## config.mk

```make
export PLATFORM = ihp-sg13g2
export DESIGN_NAME = i2c_slave_responder
export DESIGN_NICKNAME = d
export VERILOG_FILES = /design/src/rtl/i2c_globals_pkg.sv /design/src/rtl/i2c_line_sampler.sv /design/src/rtl/i2c_slave_responder.sv
export SDC_FILE = /design/constraint.sdc
export NUM_CORES = 1
export LEC_CHECK = 0
export BUFFER_PORTS_ARGS = -buffer_cell sg13g2_buf_2
export CAP_MARGIN = 20
export CORE_MARGIN = 20
export CORE_UTILIZATION = 35
export CTS_BUF_LIST = sg13g2_buf_4 sg13g2_buf_8
export DETAILED_ROUTE_END_ITERATION = 10
export SLEW_MARGIN = 15
export SYNTH_ARGS = -nofsm -noshare
export SYNTH_HDL_FRONTEND = slang
export SYNTH_SLANG_ARGS = --single-unit
```

## constraint.sdc

```tcl
create_clock -name pclk -period 1.65 [get_ports pclk]
set_input_delay 0.165 -clock pclk [delete_from_list [all_inputs] [get_ports pclk]]
set_output_delay 0.165 -clock pclk [all_outputs]
set_load 0.01 [all_outputs]
```

## src/rtl/i2c_globals_pkg.sv

```systemverilog
// Shared I2C definitions: default target address, ACK / R/W encodings and
// the state encoding of the slave responder FSM.
package i2c_globals_pkg;

    localparam logic [6:0] SLAVE0_ADDRESS = 7'h68;

    typedef enum logic {
        POS_ACK = 1'b0,
        NEG_ACK = 1'b1
    } acknowledge_e;

    typedef enum logic {
        WRITE = 1'b0,
        READ  = 1'b1
    } read_write_e;

    typedef enum logic [4:0] {
        IDLE      = 5'd0,
        ADDR      = 5'd1,
        ADDR_ACK  = 5'd2,
        REG_ADDR  = 5'd3,
        REG_ACK   = 5'd4,
        WR_DATA   = 5'd5,
        WR_ACK    = 5'd6,
        RD_DATA   = 5'd7,
        RD_ACK    = 5'd8,
        WAIT_STOP = 5'd9
    } i2c_slave_state_e;

endpackage

```

## src/rtl/i2c_line_sampler.sv

```systemverilog
// Brings one open-drain bus line into the pclk domain and produces its
// settled level plus single-cycle rise/fall strobes.
// Optional macro I2C_SLAVE_GLITCH_FILTER_EN adds a 3-sample majority filter
// after the synchronizer (1-pclk pulses vanish, event latency 3 -> 5 pclk).
module i2c_line_sampler (
    input  logic pclk,
    input  logic areset,
    input  logic pin,
    output logic level,
    output logic rise,
    output logic fall
);

    logic sync_1, sync_2, hist, level_int;

    // Two-flop synchronizer; resets to the idle (released, high) bus level.
    always_ff @(posedge pclk) begin
        if (!areset) begin
            sync_1 <= 1'b1;
            sync_2 <= 1'b1;
        end else begin
            sync_1 <= pin;
            sync_2 <= sync_1;
        end
    end

`ifdef I2C_SLAVE_GLITCH_FILTER_EN
    logic tap_1, tap_2, filt;

    // Majority of three consecutive synchronized samples.
    always_ff @(posedge pclk) begin
        if (!areset) begin
            tap_1 <= 1'b1;
            tap_2 <= 1'b1;
            filt  <= 1'b1;
        end else begin
            tap_1 <= sync_2;
            tap_2 <= tap_1;
            filt  <= (sync_2 & tap_1) | (sync_2 & tap_2) | (tap_1 & tap_2);
        end
    end

    assign level_int = filt;
`else
    assign level_int = sync_2;
`endif

    // History flop for edge detection.
    always_ff @(posedge pclk) begin
        if (!areset) begin
            hist <= 1'b1;
        end else begin
            hist <= level_int;
        end
    end

    assign level = level_int;
    assign rise  = level_int & ~hist;
    assign fall  = ~level_int & hist;

endmodule

```

## src/rtl/i2c_slave_responder.sv

```systemverilog
// I2C target with a small register file: address match + ACK, register-
// addressed writes and (combined) reads with auto-incrementing pointer.
// Optional macro I2C_SLAVE_GLITCH_FILTER_EN enables line glitch filtering
// inside each i2c_line_sampler.
module i2c_slave_responder
    import i2c_globals_pkg::*;
#(
    parameter logic [6:0] SLAVE_ADDRESS = SLAVE0_ADDRESS,
    parameter int         NO_OF_REG     = 4,
    parameter int         DATA_WIDTH    = 8
) (
    input  logic       pclk,
    input  logic       areset,
    input  logic       scl_i,
    input  logic       sda_i,
    output logic       sda_oe,
    output logic       wr_strobe_o,
    output logic [7:0] wr_addr_o,
    output logic [7:0] wr_data_o,
    output logic       busy_o,
    output logic [4:0] state_o
);

    localparam int PTR_W = (NO_OF_REG > 1) ? $clog2(NO_OF_REG) : 1;

    generate
        if (DATA_WIDTH != 8) begin : g_bad_width
            $error("i2c_slave_responder: DATA_WIDTH must be 8");
        end
    endgenerate

    i2c_slave_state_e        state_q, state_d;
    logic [3:0]              bit_cnt_q, bit_cnt_d;
    logic [7:0]              shift_q, shift_d;
    logic [PTR_W-1:0]        ptr_q, ptr_d;
    logic                    sda_oe_q, sda_oe_d;
    logic                    busy_q, busy_d;
    read_write_e             rw_q, rw_d;
    acknowledge_e            ack_q, ack_d;
    logic                    wr_en;
    logic                    wr_strobe_q;
    logic [7:0]              wr_addr_q, wr_data_q;
    logic [DATA_WIDTH-1:0]   regs [NO_OF_REG];

    logic scl_lvl, scl_rise, scl_fall;
    logic sda_lvl, sda_rise, sda_fall;
    logic start_det, stop_det;
    logic [7:0] rd_byte;
    logic [2:0] bit_idx;

    i2c_line_sampler u_scl (
        .pclk  (pclk),
        .areset(areset),
        .pin   (scl_i),
        .level (scl_lvl),
        .rise  (scl_rise),
        .fall  (scl_fall)
    );

    i2c_line_sampler u_sda (
        .pclk  (pclk),
        .areset(areset),
        .pin   (sda_i),
        .level (sda_lvl),
        .rise  (sda_rise),
        .fall  (sda_fall)
    );

    assign start_det = sda_fall & scl_lvl;
    assign stop_det  = sda_rise & scl_lvl;
    assign rd_byte   = regs[ptr_q];
    assign bit_idx   = 3'(4'd7 - bit_cnt_q);

    function automatic logic [PTR_W-1:0] ptr_inc(input logic [PTR_W-1:0] p);
        return (p == PTR_W'(NO_OF_REG - 1)) ? '0 : p + 1'b1;
    endfunction

    // Next-state and datapath decisions; bus conditions override everything.
    always_comb begin
        state_d   = state_q;
        bit_cnt_d = bit_cnt_q;
        shift_d   = shift_q;
        ptr_d     = ptr_q;
        sda_oe_d  = sda_oe_q;
        busy_d    = busy_q;
        rw_d      = rw_q;
        ack_d     = ack_q;
        wr_en     = 1'b0;

        if (start_det) begin
            state_d   = ADDR;
            bit_cnt_d = '0;
            sda_oe_d  = 1'b0;
        end else if (stop_det) begin
            state_d  = IDLE;
            sda_oe_d = 1'b0;
            busy_d   = 1'b0;
        end else begin
            if (scl_rise && (state_q == ADDR || state_q == REG_ADDR || state_q == WR_DATA)) begin
                shift_d   = {shift_q[6:0], sda_lvl};
                bit_cnt_d = bit_cnt_q + 4'd1;
            end
            case (state_q)
                ADDR: if (scl_fall && bit_cnt_q == 4'd8) begin
                    bit_cnt_d = '0;
                    if (shift_q[7:1] == SLAVE_ADDRESS) begin
                        sda_oe_d = 1'b1;
                        busy_d   = 1'b1;
                        rw_d     = read_write_e'(shift_q[0]);
                        state_d  = ADDR_ACK;
                    end else begin
                        state_d = WAIT_STOP;
                    end
                end
                ADDR_ACK: if (scl_fall) begin
                    if (rw_q == WRITE) begin
                        sda_oe_d  = 1'b0;
                        bit_cnt_d = '0;
                        state_d   = REG_ADDR;
                    end else begin
                        sda_oe_d  = ~rd_byte[7];
                        bit_cnt_d = 4'd1;
                        state_d   = RD_DATA;
                    end
                end
                REG_ADDR: if (scl_fall && bit_cnt_q == 4'd8) begin
                    bit_cnt_d = '0;
                    if (32'(shift_q) < NO_OF_REG) begin
                        ptr_d    = shift_q[PTR_W-1:0];
                        sda_oe_d = 1'b1;
                        state_d  = REG_ACK;
                    end else begin
                        sda_oe_d = 1'b0;
                        state_d  = WAIT_STOP;
                    end
                end
                REG_ACK: if (scl_fall) begin
                    sda_oe_d  = 1'b0;
                    bit_cnt_d = '0;
                    state_d   = WR_DATA;
                end
                WR_DATA: if (scl_fall && bit_cnt_q == 4'd8) begin
                    sda_oe_d = 1'b1;
                    wr_en    = 1'b1;
                    state_d  = WR_ACK;
                end
                WR_ACK: if (scl_fall) begin
                    sda_oe_d  = 1'b0;
                    ptr_d     = ptr_inc(ptr_q);
                    bit_cnt_d = '0;
                    state_d   = WR_DATA;
                end
                RD_DATA: if (scl_fall) begin
                    if (bit_cnt_q == 4'd8) begin
                        sda_oe_d = 1'b0;
                        state_d  = RD_ACK;
                    end else begin
                        sda_oe_d  = ~rd_byte[bit_idx];
                        bit_cnt_d = bit_cnt_q + 4'd1;
                    end
                end
                RD_ACK: begin
                    if (scl_rise) begin
                        ack_d = acknowledge_e'(sda_lvl);
                        if (!sda_lvl) ptr_d = ptr_inc(ptr_q);
                    end else if (scl_fall) begin
                        if (ack_q == POS_ACK) begin
                            sda_oe_d  = ~rd_byte[7];
                            bit_cnt_d = 4'd1;
                            state_d   = RD_DATA;
                        end else begin
                            sda_oe_d = 1'b0;
                            state_d  = WAIT_STOP;
                        end
                    end
                end
                default: ;
            endcase
        end
    end

    // State, datapath and register-file storage.
    always_ff @(posedge pclk) begin
        if (!areset) begin
            state_q     <= IDLE;
            bit_cnt_q   <= '0;
            shift_q     <= '0;
            ptr_q       <= '0;
            sda_oe_q    <= 1'b0;
            busy_q      <= 1'b0;
            rw_q        <= WRITE;
            ack_q       <= POS_ACK;
            wr_strobe_q <= 1'b0;
            wr_addr_q   <= '0;
            wr_data_q   <= '0;
            for (int i = 0; i < NO_OF_REG; i++) regs[i] <= '0;
        end else begin
            state_q     <= state_d;
            bit_cnt_q   <= bit_cnt_d;
            shift_q     <= shift_d;
            ptr_q       <= ptr_d;
            sda_oe_q    <= sda_oe_d;
            busy_q      <= busy_d;
            rw_q        <= rw_d;
            ack_q       <= ack_d;
            wr_strobe_q <= wr_en;
            if (wr_en) begin
                regs[ptr_q] <= shift_q;
                wr_addr_q   <= 8'(ptr_q);
                wr_data_q   <= shift_q;
            end
        end
    end

    assign sda_oe      = sda_oe_q;
    assign busy_o      = busy_q;
    assign wr_strobe_o = wr_strobe_q;
    assign wr_addr_o   = wr_addr_q;
    assign wr_data_o   = wr_data_q;
    assign state_o     = state_q;

endmodule

```

==> results of run 1 <==
==> report_power, final <==
part / internal, uW / switching [uW]
Combinational: 23.5 / 68.9
Clock: 761 / 500
Sequential: 2390 / 4.70
==> per-stage QoR <==
step           setup slack, ps  setup TNS (ps)  utilization
6_report                   146               0        0.404
5_1_grt                 -0.472          -0.472        0.404
4_1_cts                   97.3               0        0.402
3_5_place_dp               119               0        0.381
3_3_place_gp               175               0        0.381
2_1_floorplan              372               0            -
==> final cells by class <==
cell class | instances | area share
inverters | 21 | 0.0134
flip-flops and latches | 73 | 0.418
clock inverters | 7 | 0.00446
repair buffers | 63 | 0.0611
multi-input cells | 310 | 0.388
clock buffers | 17 | 0.0469
tie cells | 80 | 0.0679
==> registers in the layout (all words and copies together), names as in the netlist, named ones only <==
name and cells:
regs 32, shift_q 8, wr_data_o 8, bit_cnt_q 4, state_o 4, ptr_q 2, wr_addr_o 2, ack_q 1
busy_o 1, rw_q 1, sda_oe 1, u_scl.hist 1, u_scl.level 1, u_scl.sync_1 1, u_sda.hist 1, u_sda.level 1
u_sda.sync_1 1, wr_strobe_o 1
==> worst register-to-register path, stage by stage, from the launching register on <==
cell,delay (ps)
sg13g2_dfrbpq_1,180
sg13g2_buf_1,170
sg13g2_nor2_2,160
sg13g2_mux2_1,140
sg13g2_nand2_2,100
sg13g2_a221oi_1,330
sg13g2_nand3_1,150
sg13g2_a21oi_1,130
==> metal layers <==
metal / global-route usage / vias up / wire [um]
Metal4: 0 / 0 / 329
Metal2: 0.136 / 1558 / 7400
Metal5: 0 / - / 0
Metal3: 0.0902 / 53 / 6330
Metal1: - / 1749 / -
==> worst min path at each step <==
stage,start,end,slack [ps]
2_1_floorplan,u_scl.sync_1$_SDFF_PN1_,u_scl.level$_SDFF_PN1_,250
3_3_place_gp,u_sda.sync_1$_SDFF_PN1_,u_sda.level$_SDFF_PN1_,260
3_5_place_dp,u_scl.sync_1$_SDFF_PN1_,u_scl.level$_SDFF_PN1_,260
4_1_cts,sda_i,u_sda.sync_1$_SDFF_PN1_,100
5_1_grt,sda_i,u_sda.sync_1$_SDFF_PN1_,90
6_report,sda_i,u_sda.sync_1$_SDFF_PN1_,100
==> synth_stat cells, types with 2 or more instances <==
cell type / count / area share
sg13g2_nor2_2: 3 / 0.0043
sg13g2_or2_1: 6 / 0.0071
sg13g2_a21oi_2: 8 / 0.015
sg13g2_buf_4: 6 / 0.011
sg13g2_buf_8: 7 / 0.022
sg13g2_nand3b_1: 2 / 0.0033
sg13g2_a21o_1: 4 / 0.0067
sg13g2_nor2_1: 26 / 0.025
sg13g2_dfrbpq_1: 73 / 0.47
sg13g2_a221oi_1: 7 / 0.013
sg13g2_nand2_1: 28 / 0.027
sg13g2_nor2b_1: 9 / 0.011
sg13g2_nor3_1: 4 / 0.0048
sg13g2_nand2b_1: 32 / 0.038
sg13g2_and2_1: 19 / 0.023
sg13g2_nand3_1: 27 / 0.032
sg13g2_and4_1: 3 / 0.0057
sg13g2_and3_2: 2 / 0.0033
sg13g2_buf_16: 2 / 0.012
sg13g2_buf_2: 15 / 0.018
sg13g2_buf_1: 18 / 0.017
sg13g2_mux2_1: 16 / 0.038
sg13g2_nand4_1: 5 / 0.0071
sg13g2_nor3_2: 4 / 0.0086
sg13g2_nor2b_2: 2 / 0.0033
sg13g2_inv_1: 21 / 0.015
sg13g2_a21oi_1: 34 / 0.040
sg13g2_mux4_1: 7 / 0.035
sg13g2_a22oi_1: 6 / 0.0085
sg13g2_nand2_2: 10 / 0.014
sg13g2_xnor2_1: 2 / 0.0038
sg13g2_o21ai_1: 38 / 0.045
==> cell families after synthesis <==
group                  share of synthesized area
AND/OR/NAND/NOR                            0.228
AO/OA/AOI/OAI                              0.129
flip-flops                                 0.469
buffers and inverters                     0.0949
multiplexers                              0.0730
XOR/XNOR                                 0.00381
other                                    0.00190
==> implementation parameters, run 1 <==
Parameter                              Value

Final layout
  Area Overhead vs Synth ... 12.0%
  Ant diodes ... 0
  Final-layout fill cell count ... 1345
  Final cell area excluding filler cells ... 8550 um2
  Combined flip-flop and latch cell area ... 3580 um2
  Area of the multi-input gates ... 3310 um2
  Number of nets in the final layout ... 570
  Fraction of final layout cells sized beyond drive strength 1 ... 0.131
  Most used cells in the layout excluding fill and tap cells ... sg13g2_dfrbpq_1, sg13g2_tiehi, sg13g2_o21ai_1, sg13g2_buf_1, sg13g2_a21oi_1
  Non-filler instance count after layout ... 571

Synth
  Post-synthesis instance area ... 7630 um2
  Number of warning messages in the yosys log ... 1
  Main flop type after synthesis ... sg13g2_dfrbpq_1
  Share of synthesized area occupied by flip-flops and latches ... 0.469
  Number of distinct library cells after synthesis ... 40
  Mean area per synthesized cell ... 16.8 um2
  Number of synthesized register bits ... 73
  Cells after Synth ... 454

Placement
  Total half-perimeter wirelength after legalization and detailed placement ... 11000 um
  Final estimated routing congestion in global placement ... 0.492
  Placed insts ... 543
  Post-place instance area ... 8070 um2
  Port-buffer cells ... 20

Worst setup path
  CP cell instances ... buf_1, nor2_2, mux2_1, nand2_2, a221oi_1, nand3_1, a21oi_1
  Maximum net fanout on the critical path ... 8
  Cell depth of the worst flop-to-flop path ... 7
  Nature of the critical path startpoint ... register
  Arrival time worst endpoint ... 1590 ps
  Worst path slowest cell ... sg13g2_a221oi_1
  Slowest Stage Delay on Critical Path ... 330 ps
  Bufs and invs on worst path ... 1
  Register-to-Register Setup Slack ... 150 ps
  Kind of cell adding the most delay to the critical path ... compound AO/OA/AOI/OAI gates
  Classification of the worst setup path ... reg2reg
  Number of gates on the worst path with buffers counted ... 7
  Crit end category ... register
  Req. time, crit path ... 1730 ps
  Timing startpoint of the critical path ... state_o[2]$_SDFFE_PP0P_
  Worst flop-to-flop path startpoint ... state_o[2]$_SDFFE_PP0P_

Clock network
  Count of hold buffers inserted by post-cts repair ... 0
  # clock sinks ... 73
  Clock tree buffer depth ... 2
  Resize count post-CTS ... 0
  TritonCTS clock tree ... done
  Number of setup buffers added after CTS ... 0
  Worst-Skew Late Latency ... 230 ps
  Worst-path clk slew ... 30 ps
  Total clock buffers created by CTS ... 17
  CTS HTree Levels ... 4
  CTS root buf ... sg13g2_buf_8

Power
  Worst voltage drop across the vdd grid ... 8.93 mV
  Power density over cell area ... 439 nW/um2
  Total power of the final layout ... 3750 uW
  P_leak ... 0.818 uW

Outcome
  Failing checks ... max-fanout violations
  Run status ... finished with violations

Global routing
  Number of global-route vias before repair ... 3384
  Global-route total usage across every layer ... 0.0552
  First-pass GRT wire length ... 22300 um
  Antenna violations before repair ... 0
  Maximum number of pins on one net before global-route repair ... 17
  Sum of overflow across all layers after global routing ... 0

Timing
  Remaining max-slew budget at the tightest pin ... 0.866
  Final Hold Fails ... 0
  FMAX ... 0.665 GHz
  Worst-case hold slack ... 105 ps
  Min cycle time layout ... 1500 ps
  Setup clock skew after layout ... 5.64 ps
  Setup-failing EPs final ... 0
  Number of max-fanout violations in the final report ... 1
  Slew at the pin closest to its max-slew limit ... 336 ps
  Max-slew violations ... 0
  Fraction of the cycle the final worst path needs ... 0.911

Detailed routing
  WL final ... 14100 um
  Number of detailed-route iterations in the first pass ... 4
  Via/cell ratio ... 5.88
  DR vias ... 3360
  Total DRC errors in the routed layout ... 0
  Detailed Route Iter0 Violations ... 177
  WL per Instance ... 24.6 um
  Count of nets left with antenna violations after detail routing ... 0

Flow run
  Max Cap Violations ... 0

Floorplan
  Std-Cell Rows ... 38
  Starting Density ... 0.360
  Die X-Extent ... 188 um
  Die area ... 35200 um2
  Number of top-level design ports ... 28
  Core area ... 21200 um2
  # Taps ... 0
  Die height ... 188 um

Hold path
  Number of cells on the worst hold path ... 2
  HP Class ... in2reg
Power figures use the tool's default switching activity.
==> run 2, diff against run 1 <==
--- a/config.mk
+++ b/config.mk
@@ -6,7 +6,7 @@
 export NUM_CORES = 1
 export LEC_CHECK = 0
 export BUFFER_PORTS_ARGS = -buffer_cell sg13g2_buf_2
-export CAP_MARGIN = 20
+export CAP_MARGIN = 0
 export CORE_MARGIN = 20
 export CORE_UTILIZATION = 35
 export CTS_BUF_LIST = sg13g2_buf_4 sg13g2_buf_8
@@ -14,4 +14,5 @@
 export SLEW_MARGIN = 15
 export SYNTH_ARGS = -nofsm -noshare
 export SYNTH_HDL_FRONTEND = slang
+export SYNTH_HIERARCHICAL = 1
 export SYNTH_SLANG_ARGS = --single-unit
==> implementation parameters, run 2 <==
Parameter                              Value

Synth
  Main flop type after synthesis ... sg13g2_dfrbpq_1
  Share of synthesized area occupied by flip-flops and latches ... 0.472 (+0.00314)
  Number of synthesized register bits ... 73 (unchanged)
  Dominant cells by area after synthesis ... sg13g2_dfrbpq_1, sg13g2_mux2_1, sg13g2_o21ai_1, sg13g2_mux4_1, sg13g2_nand3_1
  Number of distinct library cells after synthesis ... 34 (-15%)
  Most common cell in the synthesized netlist ... sg13g2_dfrbpq_1
  Post-synthesis instance area ... 7580 um2 (-0.67%)
  Mean area per synthesized cell ... 16.4 um2 (-2.2%)
  Number of warning messages in the yosys log ... 5 (+4)
  Area share of the largest cell type after synthesis ... 0.472 (+0.00314)
  Post-synth top area cell ... sg13g2_dfrbpq_1
  Cells after Synth ... 461 (+1.5%)
  Top post-synthesis cells by count ... sg13g2_dfrbpq_1, sg13g2_o21ai_1, sg13g2_buf_1

Floorplan
  Die area ... 35000 um2 (-0.52%)
  Number of top-level design ports ... 28 (unchanged)
  Core area ... 21100 um2 (-0.33%)
  Die height ... 187 um (-0.26%)
  Starting Density ... 0.359 (-0.00123)
  # Taps ... 0 (unchanged)
  Die X-Extent ... 187 um (-0.26%)
  Std-Cell Rows ... 38 (unchanged)

Worst setup path
  Reg2reg end ... regs[3][3]$_DFFE_PP_
  Req. time, crit path ... 1760 ps (+30 ps)
  Register-to-Register Setup Slack ... 160 ps (about the same)
  Cell depth of the worst flop-to-flop path ... 7 (unchanged)
  Nature of the critical path startpoint ... register
  Crit end category ... register
  CP cell instances ... nor2b_2, nand3_1, nor4_2, and3_1, buf_2, mux2_1, and2_1
  Number of gates on the worst path with buffers counted ... 7 (unchanged)
  Worst path slowest cell ... sg13g2_dfrbpq_1
  Arrival time worst endpoint ... 1610 ps (+20 ps)
  Classification of the worst setup path ... reg2reg
  Timing startpoint of the critical path ... u_scl/level$_SDFF_PN1_
  Timing endpoint of the critical path ... regs[3][3]$_DFFE_PP_
  Kind of cell adding the most delay to the critical path ... simple AND/OR/NAND/NOR gates
  Slowest Stage Delay on Critical Path ... 240 ps (-90 ps)
  Worst flop-to-flop path startpoint ... u_scl/level$_SDFF_PN1_
  Bufs and invs on worst path ... 1 (unchanged)
  Maximum net fanout on the critical path ... 8 (unchanged)

Placement
  Total half-perimeter wirelength after legalization and detailed placement ... 11100 um (+1.1%)
  Post-place instance area ... 8220 um2 (+1.9%)
  Port-buffer cells ... 20 (unchanged)
  Worst-case setup slack after placement ... 104 ps (-14.1 ps)
  Final estimated routing congestion in global placement ... 0.495 (+0.65%)

Final layout
  Area Overhead vs Synth ... 14.8%
  Ant diodes ... 0 (unchanged)
  Register with the highest flop count ... regs
  Most used cells in the layout excluding fill and tap cells ... sg13g2_dfrbpq_1, sg13g2_tiehi, sg13g2_o21ai_1, sg13g2_buf_1, sg13g2_nand2_1
  Number of nets in the final layout ... 581 (+1.9%)
  Final cell area excluding filler cells ... 8700 um2 (+1.8%)
  Max reg flops ... 32 (unchanged)
  Final-layout fill cell count ... 1315 (-2.2%)
  Fraction of final layout cells sized beyond drive strength 1 ... 0.0997 (-0.0317)

Flow run
  Max Cap Violations ... 0 (unchanged)

Detailed routing
  WL final ... 14200 um (+0.95%)
  Detailed Route Iter0 Violations ... 238 (+34%)
  DR vias ... 3458 (+2.9%)
  Via/cell ratio ... 5.94 (+0.97%)
  WL per Instance ... 24.4 um (-0.95%)
  Number of detailed-route iterations in the first pass ... 4 (unchanged)
  Total DRC errors in the routed layout ... 0 (unchanged)
  Count of nets left with antenna violations after detail routing ... 0 (unchanged)

Outcome
  Failing checks ... max-fanout violations
  Run status ... finished with violations

Hold path
  HP Class ... in2reg

Timing
  Number of max-fanout violations in the final report ... 1 (unchanged)
  Slew at the pin closest to its max-slew limit ... 305 ps (-31.2 ps)
  Smallest setup slack after layout ... 158 ps (+11.3 ps)
  Worst-case hold slack ... 94.1 ps (-10.8 ps)
  Remaining max-slew budget at the tightest pin ... 0.878 (+0.0124)
  Setup-failing EPs final ... 0 (unchanged)
  FMAX ... 0.670 GHz (+0.76%)
  Max-slew violations ... 0 (unchanged)
  Sum of negative setup slack ... 0 ps (unchanged)
  Fraction of the cycle the final worst path needs ... 0.904 (-0.00686)
  Final Hold Fails ... 0 (unchanged)
  Min cycle time layout ... 1490 ps (-11.3 ps)
  Setup clock skew after layout ... 3.98 ps (-1.66 ps)
  Unrepaired setup endpoints after global routing ... false

Power
  Worst voltage drop across the vdd grid ... 4.74 mV (-47%)
  P_leak ... 0.808 uW (-1.1%)
  Power density over cell area ... 508 nW/um2 (+16%)

Global routing
  Maximum number of pins on one net before global-route repair ... 17 (unchanged)
  Number of global-route vias before repair ... 3491 (+3.2%)
  Global-route total usage across every layer ... 0.0583 (+0.00304)
  First-pass GRT wire length ... 22900 um (+2.7%)
  Sum of overflow across all layers after global routing ... 0 (unchanged)
  Antenna violations before repair ... 0 (unchanged)

Clock network
  # clock sinks ... 73 (unchanged)
  Worst-Skew Late Latency ... 230 ps (about the same)
  CTS HTree Levels ... 4 (unchanged)
  CTS root buf ... sg13g2_buf_8
  Clock tree buffer depth ... 2 (unchanged)
  Total clock buffers created by CTS ... 17 (unchanged)
  TritonCTS clock tree ... done
  Worst-path clk slew ... 30 ps (about the same)
[run 2: cell types whose count changed in the layout (fill, tap and decap cells not counted), sizes merged, moves of 9 or more]
cell    delta
mux2      +13
nor2b     +12
buf       +11
a21oi     -22
nand2b    -21
o21ai     +17
nor2       -9
[run 2: kinds of logic after synthesis]
| group | share of synthesized area |
|---|---|
| AO/OA/AOI/OAI | 0.115 |
| AND/OR/NAND/NOR | 0.227 |
| multiplexers | 0.105 |
| other | 0.00383 |
| buffers and inverters | 0.0771 |
| flip-flops | 0.472 |
[run 2: worst min path at each step]
stage,cells past startpoint,startpoint,end
floorplan,1,areset,u_scl/hist$_SDFF_PN1_
global placement,1,u_sda/sync_1$_SDFF_PN1_,u_sda/level$_SDFF_PN1_
detailed placement,1,u_sda/sync_1$_SDFF_PN1_,u_sda/level$_SDFF_PN1_
CTS,2,sda_i,u_sda/sync_1$_SDFF_PN1_
global route,2,sda_i,u_sda/sync_1$_SDFF_PN1_
finish,2,sda_i,u_sda/sync_1$_SDFF_PN1_
[run 2: metal layers]
metal	up-vias	global-route usage	wire (um)
Metal1	1812	-	-
Metal2	1542	0.149	7580
Metal3	102	0.0893	6000
Metal4	2	0.00143	588
Metal5	-	0	22
[run 2: where the power goes]
part	switching, uW	internal, uW
combinational	414	260
sequential	40.9	2450
clock	492	761
total	947	3470
[run 2: timing repair]
item	4_1_cts	5_1_grt
hold buffers	0	0
setup buffers	0	4
endpoints found under the setup margin	0	29
resized for setup	0	1
[run 2: layout make-up]
cell class | count | area (um2) | area share
tie cells | 80 | 581 | 0.0668
clock buffers | 17 | 401 | 0.0461
flip-flops and latches | 73 | 3580 | 0.411
multi-input cells | 311 | 3390 | 0.390
repair buffers | 74 | 604 | 0.0695
clock inverters | 7 | 38.1 | 0.00438
inverters | 20 | 109 | 0.0125
[run 2: metrics by stage]
| step | power (uW) | util | instances |
|---|---|---|---|
| floorplan | 3000 | - | 537 |
| global placement | 3160 | 0.390 | 554 |
| detailed placement | 3170 | 0.390 | 554 |
| CTS | 4430 | 0.411 | 578 |
| global route | 4590 | 0.412 | 582 |
| finish | 4420 | 0.412 | 582 |
==> run 3, diff against run 2 <==
--- a/config.mk
+++ b/config.mk
@@ -5,6 +5,8 @@
 export SDC_FILE = /design/constraint.sdc
 export NUM_CORES = 1
 export LEC_CHECK = 0
+export ABC_AREA = 1
+export ABC_CLOCK_PERIOD_IN_PS = 1650
 export BUFFER_PORTS_ARGS = -buffer_cell sg13g2_buf_2
 export CAP_MARGIN = 0
 export CORE_MARGIN = 20
==> implementation parameters, run 3 <==
Parameter                              Value

Outcome
  Run status ... finished with violations
  Failing checks ... max-fanout violations

Synth
  Mean area per synthesized cell ... 14.1 um2 (-14%)
  Number of warning messages in the yosys log ... 5 (unchanged)
  Main flop type after synthesis ... sg13g2_dfrbpq_1
  Post-synthesis instance area ... 7050 um2 (-6.9%)
  Top post-synthesis cells by count ... sg13g2_nand2_1, sg13g2_dfrbpq_1, sg13g2_o21ai_1
  Area share of the largest cell type after synthesis ... 0.507 (+0.0352)
  Number of distinct library cells after synthesis ... 29 (-15%)
  Share of synthesized area occupied by flip-flops and latches ... 0.507 (+0.0352)
  Post-synth top area cell ... sg13g2_dfrbpq_1
  Most common cell in the synthesized netlist ... sg13g2_nand2_1
  Cells after Synth ... 501 (+8.7%)
  Number of synthesized register bits ... 73 (unchanged)
  Dominant cells by area after synthesis ... sg13g2_dfrbpq_1, sg13g2_nand2_1, sg13g2_o21ai_1, sg13g2_nor2_1, sg13g2_a21oi_1

Timing
  Min cycle time layout ... 1510 ps (+13.7 ps)
  Number of max-fanout violations in the final report ... 1 (unchanged)
  Setup clock skew after layout ... 5.69 ps (+1.71 ps)
  Unrepaired setup endpoints after global routing ... false
  FMAX ... 0.664 GHz (-0.91%)
  Max-slew violations ... 0 (unchanged)
  Setup-failing EPs final ... 0 (unchanged)
  Final Hold Fails ... 0 (unchanged)
  Sum of negative setup slack ... 0 ps (unchanged)
  Slew at the pin closest to its max-slew limit ... 272 ps (-33.2 ps)
  Fraction of the cycle the final worst path needs ... 0.913 (+0.00830)
  Remaining max-slew budget at the tightest pin ... 0.892 (+0.0132)

Worst setup path
  Maximum net fanout on the critical path ... 8 (unchanged)
  Worst path slowest cell ... sg13g2_dfrbpq_1
  Slowest Stage Delay on Critical Path ... 240 ps (about the same)
  CP cell instances ... nor2_2, nand4_1, buf_2, nor3_2, nand2_2, inv_4, buf_2, nand2_2, o21ai_1
  Crit end category ... register
  Arrival time worst endpoint ... 1590 ps (-20 ps)
  Classification of the worst setup path ... reg2reg
  Nature of the critical path startpoint ... register
  Req. time, crit path ... 1740 ps (-20 ps)

Detailed routing
  DR vias ... 3407 (-1.5%)
  Total DRC errors in the routed layout ... 0 (unchanged)
  WL final ... 13400 um (-5.3%)
  WL per Instance ... 21.4 um (-12%)
  Via/cell ratio ... 5.43 (-8.5%)
  Wire length on Metal3 ... 5990 um (-0.23%)
  Count of nets left with antenna violations after detail routing ... 0 (unchanged)
  Number of detailed-route iterations in the first pass ... 4 (unchanged)
  Metal4 WL ... 383 um (-35%)
  Detailed Route Iter0 Violations ... 184 (-23%)
  Wl on Metal2 ... 7050 um (-7.0%)

Global routing
  First-pass GRT wire length ... 21300 um (-7.0%)
  Most crowded layer after global routing ... Metal2
  Antenna violations before repair ... 0 (unchanged)
  GR Metal4 Demand/Resource ... 0.00122 (-0.000210)
  Sum of overflow across all layers after global routing ... 0 (unchanged)
  Number of global-route vias before repair ... 3508 (+0.49%)
  Maximum number of pins on one net before global-route repair ... 17 (unchanged)
  Metal2 layer usage reported by global route ... 0.141 (-0.00856)
  Global-route total usage across every layer ... 0.0566 (-0.00163)
  GR Metal3 Demand/Resource ... 0.0905 (+0.00127)

Final layout
  Most used cells in the layout excluding fill and tap cells ... sg13g2_nand2_1, sg13g2_dfrbpq_1, sg13g2_tiehi, sg13g2_o21ai_1, sg13g2_inv_1
  Non-filler instance count after layout ... 627 (+7.7%)
  Final-layout fill cell count ... 1245 (-5.3%)
  Max reg flops ... 32 (unchanged)
  Final design utilization ... 0.429 (+0.0171)
  Area Overhead vs Synth ... 17.3%
  Register with the highest flop count ... regs
  Fraction of final layout cells sized beyond drive strength 1 ... 0.118 (+0.0184)
  Ant diodes ... 0 (unchanged)
  Number of nets in the final layout ... 626 (+7.7%)
  Final cell area excluding filler cells ... 8270 um2 (-4.9%)
  Most frequent standard cell in the layout excluding fill and tap cells ... sg13g2_nand2_1

Clock network
  Total clock buffers created by CTS ... 17 (unchanged)
  Clock tree buffer depth ... 2 (unchanged)
  Worst-Skew Late Latency ... 230 ps (about the same)
  # clock sinks ... 73 (unchanged)
  TritonCTS clock tree ... done
  CTS HTree Levels ... 4 (unchanged)
  CTS root buf ... sg13g2_buf_8
  Worst-path clk slew ... 30 ps (about the same)

Floorplan
  # Taps ... 0 (unchanged)
  Core area ... 19300 um2 (-8.7%)
  Die X-Extent ... 182 um (-2.8%)
  Die height ... 182 um (-2.8%)
  Starting Density ... 0.366 (+0.00678)
  Number of top-level design ports ... 28 (unchanged)
  Std-Cell Rows ... 36 (-5.3%)
  Die area ... 33100 um2 (-5.5%)

Hold path
  HP Class ... in2reg

Power
  Power density over cell area ... 592 nW/um2 (+17%)
  P_leak ... 0.711 uW (-12%)
  Worst voltage drop across the vdd grid ... 7.24 mV (+53%)

Flow run
  Max Cap Violations ... 0 (unchanged)

Placement
  Total half-perimeter wirelength after legalization and detailed placement ... 10400 um (-6.0%)
  Post-place instance area ... 7810 um2 (-5.0%)
  Port-buffer cells ... 20 (unchanged)
  Final estimated routing congestion in global placement ... 0.488 (-1.4%)
  Placed insts ... 601 (+8.5%)
## run 3: cell type report
| class | instances | area [um2] | share of cell area |
|---|---|---|---|
| sequential | 73 | 3580 | 0.432 |
| clock buffer | 17 | 401 | 0.0485 |
| tie | 80 | 581 | 0.0702 |
| multi-input combinational | 352 | 3000 | 0.363 |
| inverter | 55 | 325 | 0.0393 |
| clock inverter | 7 | 38.1 | 0.00461 |
| timing repair buffer | 43 | 352 | 0.0426 |
## run 3: metal layers
layer,share of wire,vias up
Metal1,-,1829
Metal2,0.52,1505
Metal3,0.45,71
Metal4,0.029,2
Metal5,0.0013,-
## run 3: report_power, final
group	switching, uW	internal [uW]	total [uW]
combinational	664	388	1050
sequential	71.0	2520	2590
clock	495	761	1260
total	1230	3670	4900
## run 3: final timing paths
check | slack, ps | startpoint | to | cells after the start
setup / recovery | 140 | u_scl/level$_SDFF_PN1_ | regs[1][6]$_SDFFCE_PN0P_ | 9
hold / removal | 90 | sda_i | u_sda/sync_1$_SDFF_PN1_ | 3
setup reg to reg | 140 | u_scl/level$_SDFF_PN1_ | regs[1][6]$_SDFFCE_PN0P_ | 9
hold reg to reg | 260 | u_scl/sync_1$_SDFF_PN1_ | u_scl/level$_SDFF_PN1_ | 2
## run 3: kinds of logic after synthesis
| family | after synthesis | share of synthesized area |
|---|---|---|
| AOI/OAI and AO/OA | 108 | 0.141 |
| xor gates and xnor gates | 1 | 0.00206 |
| buffers and inverters | 72 | 0.0638 |
| DFF | 73 | 0.507 |
| other | 4 | 0.00412 |
| and+or+nand+nor | 243 | 0.282 |
## run 3: critical path: cells and delay by family (launching register included)
kind,cells,cell delay [ps]
simple gates,5,690
buf+inv,3,300
flops,1,240
compound gates,1,130
## run 3: timing repair
item | in CTS | in global routing
endpoints found under the hold margin | 0 | 0
resized for setup | 0 | 1
setup endpoints to repair | 0 | 27
setup buffers | 0 | 2
hold buffers | 0 | 0
## run 3: per-stage QoR
step,power [uW],hold slack [ps],worst slack [ps]
after floorplan,3380,231,388
after global placement,3640,257,203
after detailed placement,3650,257,111
after CTS,4920,76.0,79.0
after global routing,5150,65.8,4.24
final,4900,88.6,144
